===== config.mk =====
export PLATFORM = ihp-sg13g2
export DESIGN_NAME = can_bit_sync_ctrl
export DESIGN_NICKNAME = d
export VERILOG_FILES = /design/src/rtl/can_bit_sync_ctrl.sv
export SDC_FILE = /design/constraint.sdc
export NUM_CORES = 1
export LEC_CHECK = 0
export BUFFER_PORTS_ARGS = -buffer_cell sg13g2_buf_2
export CORE_ASPECT_RATIO = 0.8
export CORE_MARGIN = 25
export CORE_UTILIZATION = 42
export CTS_CLUSTER_SIZE = 6
export DETAILED_ROUTE_END_ITERATION = 7
export PLACE_DENSITY_LB_ADDON = 0.3
export SLEW_MARGIN = 25
export SYNTH_ARGS = -nofsm -noshare
export SYNTH_HDL_FRONTEND = slang
export SYNTH_SLANG_ARGS = --single-unit

===== constraint.sdc =====
create_clock -name clock -period 4.8 [get_ports clock]
set_input_delay 0.96 -clock clock [delete_from_list [all_inputs] [get_ports clock]]
set_output_delay 0.96 -clock clock [all_outputs]
set_load 0.02 [all_outputs]

===== src/rtl/can_bit_sync_ctrl.sv =====
// CAN bit synchroniser: bus-idle detection, hard-sync requests and SJW-clamped soft resync.
// Optional RX glitch filter enabled by defining CAN_SYNC_GLITCH_FILTER_EN.
module can_bit_sync_ctrl #(
  parameter int IDLE_BITS = 11,
  parameter int TQ_W      = 6,
  parameter int SJW_W     = 3
) (
  input  logic                   clock,
  input  logic                   reset_n,
  input  logic                   enable,
  input  logic                   rx_in,
  input  logic                   sample_tick,
  input  logic [TQ_W-1:0]        tq_index,
  input  logic [TQ_W-1:0]        seg1_end,
  input  logic [TQ_W-1:0]        nbt,
  input  logic [SJW_W-1:0]       sjw,
  input  logic                   in_frame,
  output logic                   bus_idle,
  output logic                   hard_sync_req,
  output logic                   resync_req,
  output logic signed [TQ_W:0]   phase_err,
  output logic [7:0]             idle_count
);

  localparam int       PW       = TQ_W + 1;
  localparam bit [7:0] IDLE_MAX = 8'(IDLE_BITS);

  logic                 rx_f;
  logic                 rx_prev_reg;
  logic                 edge_armed_reg;
  logic                 bus_idle_reg;
  logic                 hard_sync_reg;
  logic                 resync_reg;
  logic signed [PW-1:0] phase_err_reg;
  logic [7:0]           idle_count_reg;

`ifdef CAN_SYNC_GLITCH_FILTER_EN
  // Three-stage shift; the 2-of-3 vote rejects single-cycle dominant glitches.
  logic [2:0] rx_sh_reg;

  always_ff @(posedge clock or negedge reset_n) begin
    if (!reset_n) begin
      rx_sh_reg <= 3'b111;
    end else if (!enable) begin
      rx_sh_reg <= 3'b111;
    end else begin
      rx_sh_reg <= {rx_sh_reg[1:0], rx_in};
    end
  end

  assign rx_f = (rx_sh_reg[0] & rx_sh_reg[1]) |
                (rx_sh_reg[0] & rx_sh_reg[2]) |
                (rx_sh_reg[1] & rx_sh_reg[2]);
`else
  assign rx_f = rx_in;
`endif

  logic fedge;
  logic edge_accept;
  logic hs_hit;
  logic rs_hit;
  logic rs_fire;

  assign fedge       = rx_prev_reg & ~rx_f;
  assign edge_accept = fedge & edge_armed_reg;
  assign hs_hit      = edge_accept & (bus_idle_reg | ~in_frame);
  assign rs_hit      = edge_accept & in_frame & ~bus_idle_reg;
  // An edge in the sync segment is already in phase: it disarms but raises nothing.
  assign rs_fire     = rs_hit & (tq_index != '0);

  logic signed [PW-1:0] tq_s;
  logic signed [PW-1:0] nbt_s;
  logic signed [PW-1:0] sjw_s;
  logic signed [PW-1:0] e_raw;
  logic signed [PW-1:0] e_clamped;

  assign tq_s  = $signed({1'b0, tq_index});
  assign nbt_s = $signed({1'b0, nbt});
  assign sjw_s = $signed(PW'(sjw));

  always_comb begin
    e_raw = tq_s;
    if (tq_index > seg1_end) begin
      e_raw = tq_s - nbt_s;
    end
    e_clamped = e_raw;
    if (e_raw > sjw_s) begin
      e_clamped = sjw_s;
    end else if (e_raw < -sjw_s) begin
      e_clamped = -sjw_s;
    end
  end

  always_ff @(posedge clock or negedge reset_n) begin
    if (!reset_n) begin
      rx_prev_reg    <= 1'b1;
      edge_armed_reg <= 1'b1;
      bus_idle_reg   <= 1'b0;
      hard_sync_reg  <= 1'b0;
      resync_reg     <= 1'b0;
      phase_err_reg  <= '0;
      idle_count_reg <= '0;
    end else if (!enable) begin
      rx_prev_reg    <= 1'b1;
      edge_armed_reg <= 1'b1;
      bus_idle_reg   <= 1'b0;
      hard_sync_reg  <= 1'b0;
      resync_reg     <= 1'b0;
      phase_err_reg  <= '0;
      idle_count_reg <= '0;
    end else begin
      rx_prev_reg   <= rx_f;
      hard_sync_reg <= hs_hit;
      resync_reg    <= rs_fire;
      if (rs_fire) begin
        phase_err_reg <= e_clamped;
      end

      if (edge_accept) begin
        edge_armed_reg <= 1'b0;
      end else if (sample_tick && rx_f) begin
        edge_armed_reg <= 1'b1;
      end

      // A hard sync restarts idle detection regardless of a coincident tick.
      if (hs_hit) begin
        idle_count_reg <= '0;
        bus_idle_reg   <= 1'b0;
      end else if (sample_tick) begin
        if (rx_f) begin
          if (idle_count_reg < IDLE_MAX) begin
            idle_count_reg <= idle_count_reg + 8'd1;
          end
          if (idle_count_reg == IDLE_MAX - 8'd1) begin
            bus_idle_reg <= 1'b1;
          end
        end else begin
          idle_count_reg <= '0;
          bus_idle_reg   <= 1'b0;
        end
      end
    end
  end

  assign bus_idle      = bus_idle_reg;
  assign hard_sync_req = hard_sync_reg;
  assign resync_req    = resync_reg;
  assign phase_err     = phase_err_reg;
  assign idle_count    = idle_count_reg;

endmodule


==> flow_metrics.tcl, run 1 <==
set metrics [dict create \
    coreArea_um2 6830 \
    synth_area_um2 3080 \
    crit_type "input pin to flop" \
    clockRootBuffer "buf_4" \
    dp_hpwl_um 5560 \
    ctsHoldBuffers 0 \
    finalWirelength_um 6630 \
    netlist_instances 244 \
    avgSynthCellArea_um2 12.6 \
    clockBufferDepth 2 \
    area_growth_pct 12.8 \
    place.gp.congestion 0.494 \
    grt_start_max_net_pins 9 \
    stdcell_count 295 \
    rows 19 \
    synth.ff_latch_count 17 \
    netlist_top_cells_area "dfrbpq_1 27%, nor2_1 6.1%, nand2_1 5.9%, a21oi_1 5.6%, nand3_1 5.0%" \
    power.density_nw_per_um2 104 \
    htreeDepth 2 \
    final_layout_size_suffix_gt1_share_pct 19.7 \
    maxSlewHeadroom_pct 84.3 \
    postCtsSetupBuffers 0 \
    drv_cap 0 \
    rsz0062_at_grt "no" \
    grtUsageTotal_pct 4.92 \
    numPortBuffers 44 \
    whs_ns 0.307 \
    die_area_um2 18400 \
    yosysTopAreaCell "dfrbpq_1" \
    vias 1803 \
    p_leak_nw 222 \
    peakVddDrop_mv 0.663 \
    first_pass_iters 4 \
    largest_reg_flops 8 \
    worstMarginPinSlew_ns 0.394 \
    post_cts_resized 0 \
    well_tap_count 0 \
    cts_inserted_buffers 5 \
    finalHoldViolations 0 \
    pin_count 45 \
    setup_viol 0 \
    finalNetCount 321 \
    dieWidth_um 146 \
    synth_top_area_share_pct 27.1 \
    status "finished, final reports clean" \
    grt_pass1_wl_um 10700 \
    overflow 0 \
    antenna_found_initial 0 \
    num_antenna_cells 0 \
    start_util_pct 45.1 \
    synthFlopType "dfrbpq_1" \
    clkSlewWorstSetupHoldPaths_ns 0.04 \
    critPathLaunchType "input pin" \
    drt_iter0_drc 79 \
    fin_tns_setup_ns 0 \
    synth_cell_types 34 \
    cts_tree "built" \
    grt_pass1_vias 1856 \
    worst-path-max-fanout 8 \
    ant_nets 0 \
    slew_violations 0 \
    ys_seq_area_share_pct 27.1 \
    cp_data_required_time_ns 4.87 \
    fin_skew_ns 0.00247 \
    layout.cells.most_common "buf_2" \
    numPlacedInstances 287 \
    die_h_um 127 \
    arrival_ns 2.96 \
    synthesis.nets 271 \
    crit_path_end_kind "flop" \
    min_period_ns 2.89 \
    vias_per_cell 6.11 \
    ys_warn_count 1 \
    final_cell_mix "44 x buf_2, 26 x nor2_1, 25 x nand2_1, 19 x a21oi_1" \
    wl_per_cell_um 22.5 \
    cts.sinks 17 \
    hold_path_class "flop to flop" \
    clk_latency_ns 0.18 \
    max_freq_ghz 0.346 \
    drv_fanout 0 \
    r2r_slack_ns 3.38 \
    final_cell_area_um2 3470 \
    min_period_over_period_pct 60.2 \
    place_area_um2 3380 \
    drc 0 \
]
-- kinds of logic after synthesis --
kind of cell	synth area share, %
xor gates and xnor gates	1.89
AOI/OAI and AO/OA	19.2
and+or+nand+nor	41.5
muxes	3.07
buffers and inverters	7.26
DFF	27.1
-- worst paths after layout --
kind / start / to / cells past startpoint
hold / removal: idle_count[7] / idle_count[7] / 2
min in group asynchronous: reset_n / idle_count[0] / 1
setup reg to reg: edge_armed_reg / idle_count[7] / 9
max in group asynchronous: reset_n / phase_err[5] / 2
hold reg to reg: idle_count[7] / idle_count[7] / 2
setup / recovery: tq_index[2] / phase_err[0] / 13
-- Yosys cell counts (8+ instances only) --
| cell | n |
|---|---|
| nand3_1 | 17 |
| and2_1 | 9 |
| a221oi_1 | 8 |
| a21oi_1 | 19 |
| nand2_1 | 25 |
| dfrbpq_1 | 17 |
| o21ai_1 | 16 |
| nor2_1 | 26 |
| inv_1 | 13 |
| nor2b_1 | 16 |
| a21o_1 | 8 |
| nand2b_1 | 9 |
-- area by class of cell --
type	instances	area [um^2]
fillers	427	3360
inverters	13	70.8
clock inverters	3	16.3
repair buffers	52	457
flip-flops and latches	17	833
multi-input cells	205	2020
clock buffers	5	72.6
-- through the flow --
step	worst slack [ns]	total power, mW	utilization [%]
global route	1.67	0.380	50.8
detailed placement	1.71	0.290	49.5
CTS	1.90	0.364	50.8
global placement	1.76	0.289	49.5
floorplan	2.14	0.265	-
finish	1.91	0.362	50.8
-- report_power, final --
group	switching [mW]	total [mW]	internal, mW
Combinational	0.0512	0.0893	0.0381
Sequential	0.00222	0.199	0.197
Clock	0.0335	0.0738	0.0401
-- worst max-delay path, cell delays in order --
cell	delay [ns]
buf_2	0.06
buf_1	0.14
nor2b_1	0.16
nor4_1	0.07
a22oi_1	0.11
nand4_1	0.13
a221oi_1	0.38
nand2b_1	0.16
nand4_1	0.10
o21ai_1	0.23
mux2_1	0.18
mux2_1	0.17
a21o_1	0.11
-- layer usage --
layer	GRT usage, %	up-vias	wire length (um)
Metal5	0	-	0
Metal2	12.3	797	3500
Metal1	-	976	-
Metal3	7.95	30	2990
Metal4	0	0	139
Power figures use the tool's default switching activity.
==> run 2: changes to the inputs <==
- clock period: 4.8 -> 2.85 ns (I/O delays scaled with it)
==> run 2 against run 1 <==
  * Clock skew is essentially flat
  * Worst setup slack lost 1.4 ns
  * Flip-flop and latch count is the same
  * First-iteration DRC count grew 47%
  * Clock power grew 71%
  * Largest cell class unchanged
  * Combinational power grew 69%
  * Clock-buffer cell count is the same
  * Cell area is the same
  * Critical endpoint unchanged
  * Non-clock buffer count is the same
  * Power grew 69%
  * Core utilization is the same
  * Via count grew 1.0%
==> flow_metrics.tcl, run 2 (same netlist as run 1, synthesis figures left out) <==
set metrics [dict create \
    setup_viol 0 \
    p_leak_nw 227 \
    cp_data_required_time_ns 2.92 \
    maxSlewHeadroom_pct 85.4 \
    utilization_pct 50.8 \
    rsz0062_at_grt "no" \
    fin_tns_setup_ns 0 \
    hold_end "bus_idle" \
    finalHoldViolations 0 \
    numPortBuffers 44 \
    top_layer "Metal4" \
    pin_count 45 \
    power.density_nw_per_um2 176 \
    final_cell_mix "44 x buf_2, 26 x nor2_1, 25 x nand2_1, 19 x a21oi_1" \
    grtUsageTotal_pct 5.07 \
    wl_per_cell_um 23.1 \
    crit_type "input pin to flop" \
    post_cts_resized 0 \
    final_layout_size_suffix_gt1_share_pct 19.7 \
    min_from "bus_idle" \
    first_pass_iters 4 \
    reg2reg_to "idle_count[7]" \
    die_area_um2 18400 \
    worstMarginPinSlew_ns 0.365 \
    place.gp.congestion 0.491 \
    ctsHoldBuffers 0 \
    vias_per_cell 6.17 \
    dp_hpwl_um 5730 \
    dieWidth_um 146 \
    grt_start_max_net_pins 9 \
    clk_latency_ns 0.19 \
    arrival_ns 2.45 \
    r2r_slack_ns 1.43 \
    crit_path_end_kind "flop" \
    cts_tree "built" \
    grt_pass1_vias 1814 \
    startpoint "nbt[0]" \
    drv_fanout 0 \
    finalWirelength_um 6810 \
    stdcell_count 295 \
    overflow 0 \
    hold_path_class "flop to flop" \
    well_tap_count 0 \
    metal2_length_um 3560 \
    layout.cells.most_common "buf_2" \
    slew_violations 0 \
    whs_ns 0.308 \
    drv_cap 0 \
    rows 19 \
    num_antenna_cells 0 \
    min_period_ns 2.37 \
    grt_pass1_wl_um 10700 \
    clkSlewWorstSetupHoldPaths_ns 0.04 \
    area_growth_pct 12.8 \
    route.metal3.wl_um 3120 \
    critPathLaunchType "input pin" \
    drc 0 \
    max_freq_ghz 0.422 \
    hold_path_depth 2 \
    vias 1821 \
    clockRootBuffer "buf_4" \
    postCtsSetupBuffers 0 \
    cts_inserted_buffers 5 \
    min_period_over_period_pct 83.2 \
    largest_reg_flops 8 \
    coreArea_um2 6830 \
    antenna_found_initial 0 \
    wl_metal4_um 134 \
    status "finished, final reports clean" \
    ant_nets 0 \
    start_util_pct 45.1 \
    die_h_um 127 \
    r2r_start "edge_armed_reg" \
    worst-path-max-fanout 6 \
    numPlacedInstances 287 \
    htreeDepth 2 \
    r2r_cells 9 \
    drt_iter0_drc 116 \
    fin_skew_ns 0.00261 \
    cts.sinks 17 \
    clockBufferDepth 2 \
    finalNetCount 321 \
    peakVddDrop_mv 1.40 \
]
[run 2: cell counts in the layout (fill, tap and decap cells not counted)]
Identical to the previous run, type by type.
[run 2: where the power goes]
group | total (mW) | switching (mW) | internal, mW
logic | 0.151 | 0.0871 | 0.0641
registers | 0.335 | 0.00367 | 0.331
clock network | 0.126 | 0.0581 | 0.0675
[run 2: through the flow]
stage	total power, mW	setup slack (ns)	instance area [um^2]
2_1_floorplan	0.445	0.581	3080
3_3_place_gp	0.488	0.288	3380
3_5_place_dp	0.488	0.310	3380
4_1_cts	0.612	0.501	3470
5_1_grt	0.641	0.294	3470
6_report	0.612	0.479	3470
[run 2: per-layer routing]
metal / GRT usage, % / vias to the layer above
Metal1: - / 976
Metal2: 12.6 / 814
Metal3: 8.22 / 31
Metal4: 0 / 0
Metal5: 0 / -
[run 2: worst max-delay path: stages]
cell and delay, ns:
buf_2 0.06, nor2b_1 0.20, xnor2_1 0.15, or2_2 0.16, a221oi_1 0.27, nand2_2 0.16
nand4_1 0.08, nand4_1 0.12, o21ai_1 0.22, mux2_1 0.17, mux2_1 0.16, a21o_1 0.11
[run 2: worst max-delay path by stage]
| stage | cells past startpoint | slack [ns] | endpoint |
|---|---|---|---|
| 2_1_floorplan | 12 | 0.58 | phase_err[0] |
| 6_report | 12 | 0.48 | phase_err[0] |
| 3_3_place_gp | 13 | 0.29 | phase_err[0] |
| 4_1_cts | 13 | 0.50 | phase_err[0] |
| 3_5_place_dp | 13 | 0.31 | phase_err[0] |
| 5_1_grt | 12 | 0.29 | phase_err[0] |
[run 2: layout make-up]
cell class,instances,area [um^2]
clock buffers,5,72.6
clock inverters,3,16.3
fillers,401,3360
inverters,13,70.8
multi-input cells,205,2020
flip-flops and latches,17,833
repair buffers,52,457
==> run 3: changes to the inputs <==
- clock period: 2.85 -> 2.1 ns (I/O delays scaled with it)
==> run 3 against run 2 <==
  * Sequential share of layout area is 2.8 points lower
  * Sequential power is 36% higher
  * Final cell count is 18% higher
  * Critical path depth is 5 higher
  * Non-clock buffer count is 53 higher
  * Clock-buffer cell count stayed put
  * Wire length is 9.6% higher
  * First-iteration DRC count is 2.6% lower
  * Combinational power is 64% higher
  * Clock skew hardly changed
==> flow_metrics.tcl, run 3 (same netlist as run 1, synthesis figures left out) <==
set metrics [dict create \
    status "finished, final reports clean" \
    drt_iter0_drc 113 \
    grt_start_max_net_pins 9 \
    p_leak_nw 198 \
    place.gp.congestion 0.497 \
    worstMarginPinSlew_ns 0.353 \
    crit_chain "buf_16 > nand2b_2 > buf_1 > buf_1 > buf_1 > nand3_1 > and3_1 > o21ai_1 > a221oi_1 > buf_2 > nand2b_1 > nand4_1 > o21ai_1 > buf_2 > mux2_2 > a21oi_2 > a21oi_2" \
    pin_count 45 \
    gr-usage-metal3_pct 8.52 \
    r2r_start "edge_armed_reg" \
    slew_violations 0 \
    max_freq_ghz 0.480 \
    r2r_slack_ns 0.69 \
    drv_fanout 0 \
    die_h_um 127 \
    multi_input_area_um2 2040 \
    critPathLaunchType "input pin" \
    num_antenna_cells 0 \
    maxSlewHeadroom_pct 85.9 \
    regArea_um2 833 \
    clockRootBuffer "buf_4" \
    coreArea_um2 6830 \
    worst-path-max-fanout 6 \
    critPathMostFrequentCell "buf_1" \
    wl_per_cell_um 21.5 \
    finalHoldViolations 0 \
    fin_tns_setup_ns 0 \
    grtUsageTotal_pct 5.36 \
    grt_pass1_vias 1975 \
    critPathTopFamily "compound AO/OA/AOI/OAI gates" \
    area_growth_pct 27.5 \
    numPortBuffers 44 \
    grt.busiest_layer "Metal2" \
    clockBufferDepth 2 \
    setup.worst_path.end "phase_err[1]" \
    min_period_over_period_pct 99.1 \
    place_area_um2 3710 \
    r2r_cells 9 \
    vias 1990 \
    ctsHoldBuffers 0 \
    dp_hpwl_um 6140 \
    layout.cells.most_common "buf_1" \
    crit_path_end_kind "flop" \
    largest_reg_flops 8 \
    drc 0 \
    peakVddDrop_mv 1.66 \
    fillers 412 \
    crit_type "input pin to flop" \
    use_metal4_pct 0 \
    reg2reg_to "idle_count[7]" \
    power.density_nw_per_um2 222 \
    finalNetCount 374 \
    drv_cap 0 \
    crit_cells 17 \
    grt_pass1_wl_um 11600 \
    htreeDepth 2 \
    arrival_ns 2.15 \
    finalWirelength_um 7470 \
    cp_data_required_time_ns 2.17 \
    cts_inserted_buffers 5 \
    max_stage_delay_ns 0.18 \
    die_area_um2 18400 \
    fin_skew_ns 0.00285 \
    vias_per_cell 5.72 \
    setup_viol 0 \
    clk_latency_ns 0.18 \
    final_cell_mix "55 x buf_1, 49 x buf_2, 26 x nor2_1, 25 x nand2_1" \
    start_util_pct 45.1 \
    rows 19 \
    hold_path_class "flop to flop" \
    crit_buf_inv 6 \
    well_tap_count 0 \
    min_period_ns 2.08 \
    metal2_usage_pct 13.6 \
    final_cell_area_um2 3920 \
    ant_nets 0 \
    cp_slowest_cell "mux2_2" \
    cts.sinks 17 \
    dieWidth_um 146 \
    startpoint "tq_index[1]" \
    overflow 0 \
    first_pass_iters 4 \
    final_layout_size_suffix_gt1_share_pct 19.5 \
    cts_tree "built" \
    clkSlewWorstSetupHoldPaths_ns 0.04 \
    rsz0062_at_grt "yes" \
    antenna_found_initial 0 \
]
-- run 3: cell count changes in the layout (fill, tap and decap cells not counted) --
cell / delta
nor2b_1: -1
buf_2: +5
a21oi_1: -3
a21oi_2: +3
nor2b_2: +1
buf_1: +47
buf_16: +1
-- run 3: through the flow --
| step | setup slack, ns | cells | power [mW] | utilization (%) | hold WS (ns) |
|---|---|---|---|---|---|
| 3_5_place_dp | -0.155 | 331 | 0.690 | 54.3 | 0.299 |
| 4_1_cts | 0.0450 | 339 | 0.857 | 55.6 | 0.310 |
| 2_1_floorplan | -0.00641 | 244 | 0.605 | - | 0.284 |
| 6_report | 0.0180 | 348 | 0.870 | 57.4 | 0.309 |
| 5_1_grt | -0.114 | 348 | 0.914 | 57.4 | 0.339 |
| 3_3_place_gp | -0.0925 | 331 | 0.687 | 54.3 | 0.292 |
-- run 3: worst min path at each step --
stage	startpoint	to	slack [ns]	cells after the start
final	idle_count[7]	idle_count[7]	0.31	2
after global routing	idle_count[6]	idle_count[6]	0.34	2
after CTS	idle_count[7]	idle_count[7]	0.31	2
after detailed placement	idle_count[7]	idle_count[7]	0.30	2
after global placement	idle_count[7]	idle_count[7]	0.29	2
after floorplan	edge_armed_reg	edge_armed_reg	0.28	2
-- run 3: final cells by class --
class / instances / area share (%)
Timing Repair Buffer: 105 / 22.7
Sequential cell: 17 / 21.2
Clock buffer: 5 / 1.85
Multi-Input combinational cell: 205 / 52.0
Inverter: 13 / 1.80
Clock inverter: 3 / 0.416
-- run 3: timing repair --
action                                  in CTS  in global routing
endpoints found under the setup margin       0                  4
setup buffers                                0                 10
resized for setup                            0                  7
-- run 3: routing by layer --
layer	vias to the layer above	routed length, um	part of all wire (%)
Metal2	868	4200	56
Metal5	-	0	0
Metal4	0	136	1.8
Metal3	37	3130	42
Metal1	1085	-	-
-- run 3: worst reg2reg max path, stage by stage, from the launching register on --
cell and delay (ns):
dfrbpq_1 0.18, nor3_1 0.13, nor2b_1 0.14, nor2_1 0.06
o21ai_1 0.15, and2_1 0.18, nand3_1 0.13, nor2_1 0.13
nand3_1 0.10, a21oi_1 0.08
-- run 3: report_power, final --
part / total [mW] / switching [mW] / internal, mW
registers: 0.455 / 0.00508 / 0.450
logic: 0.248 / 0.133 / 0.116
clock network: 0.167 / 0.0758 / 0.0916
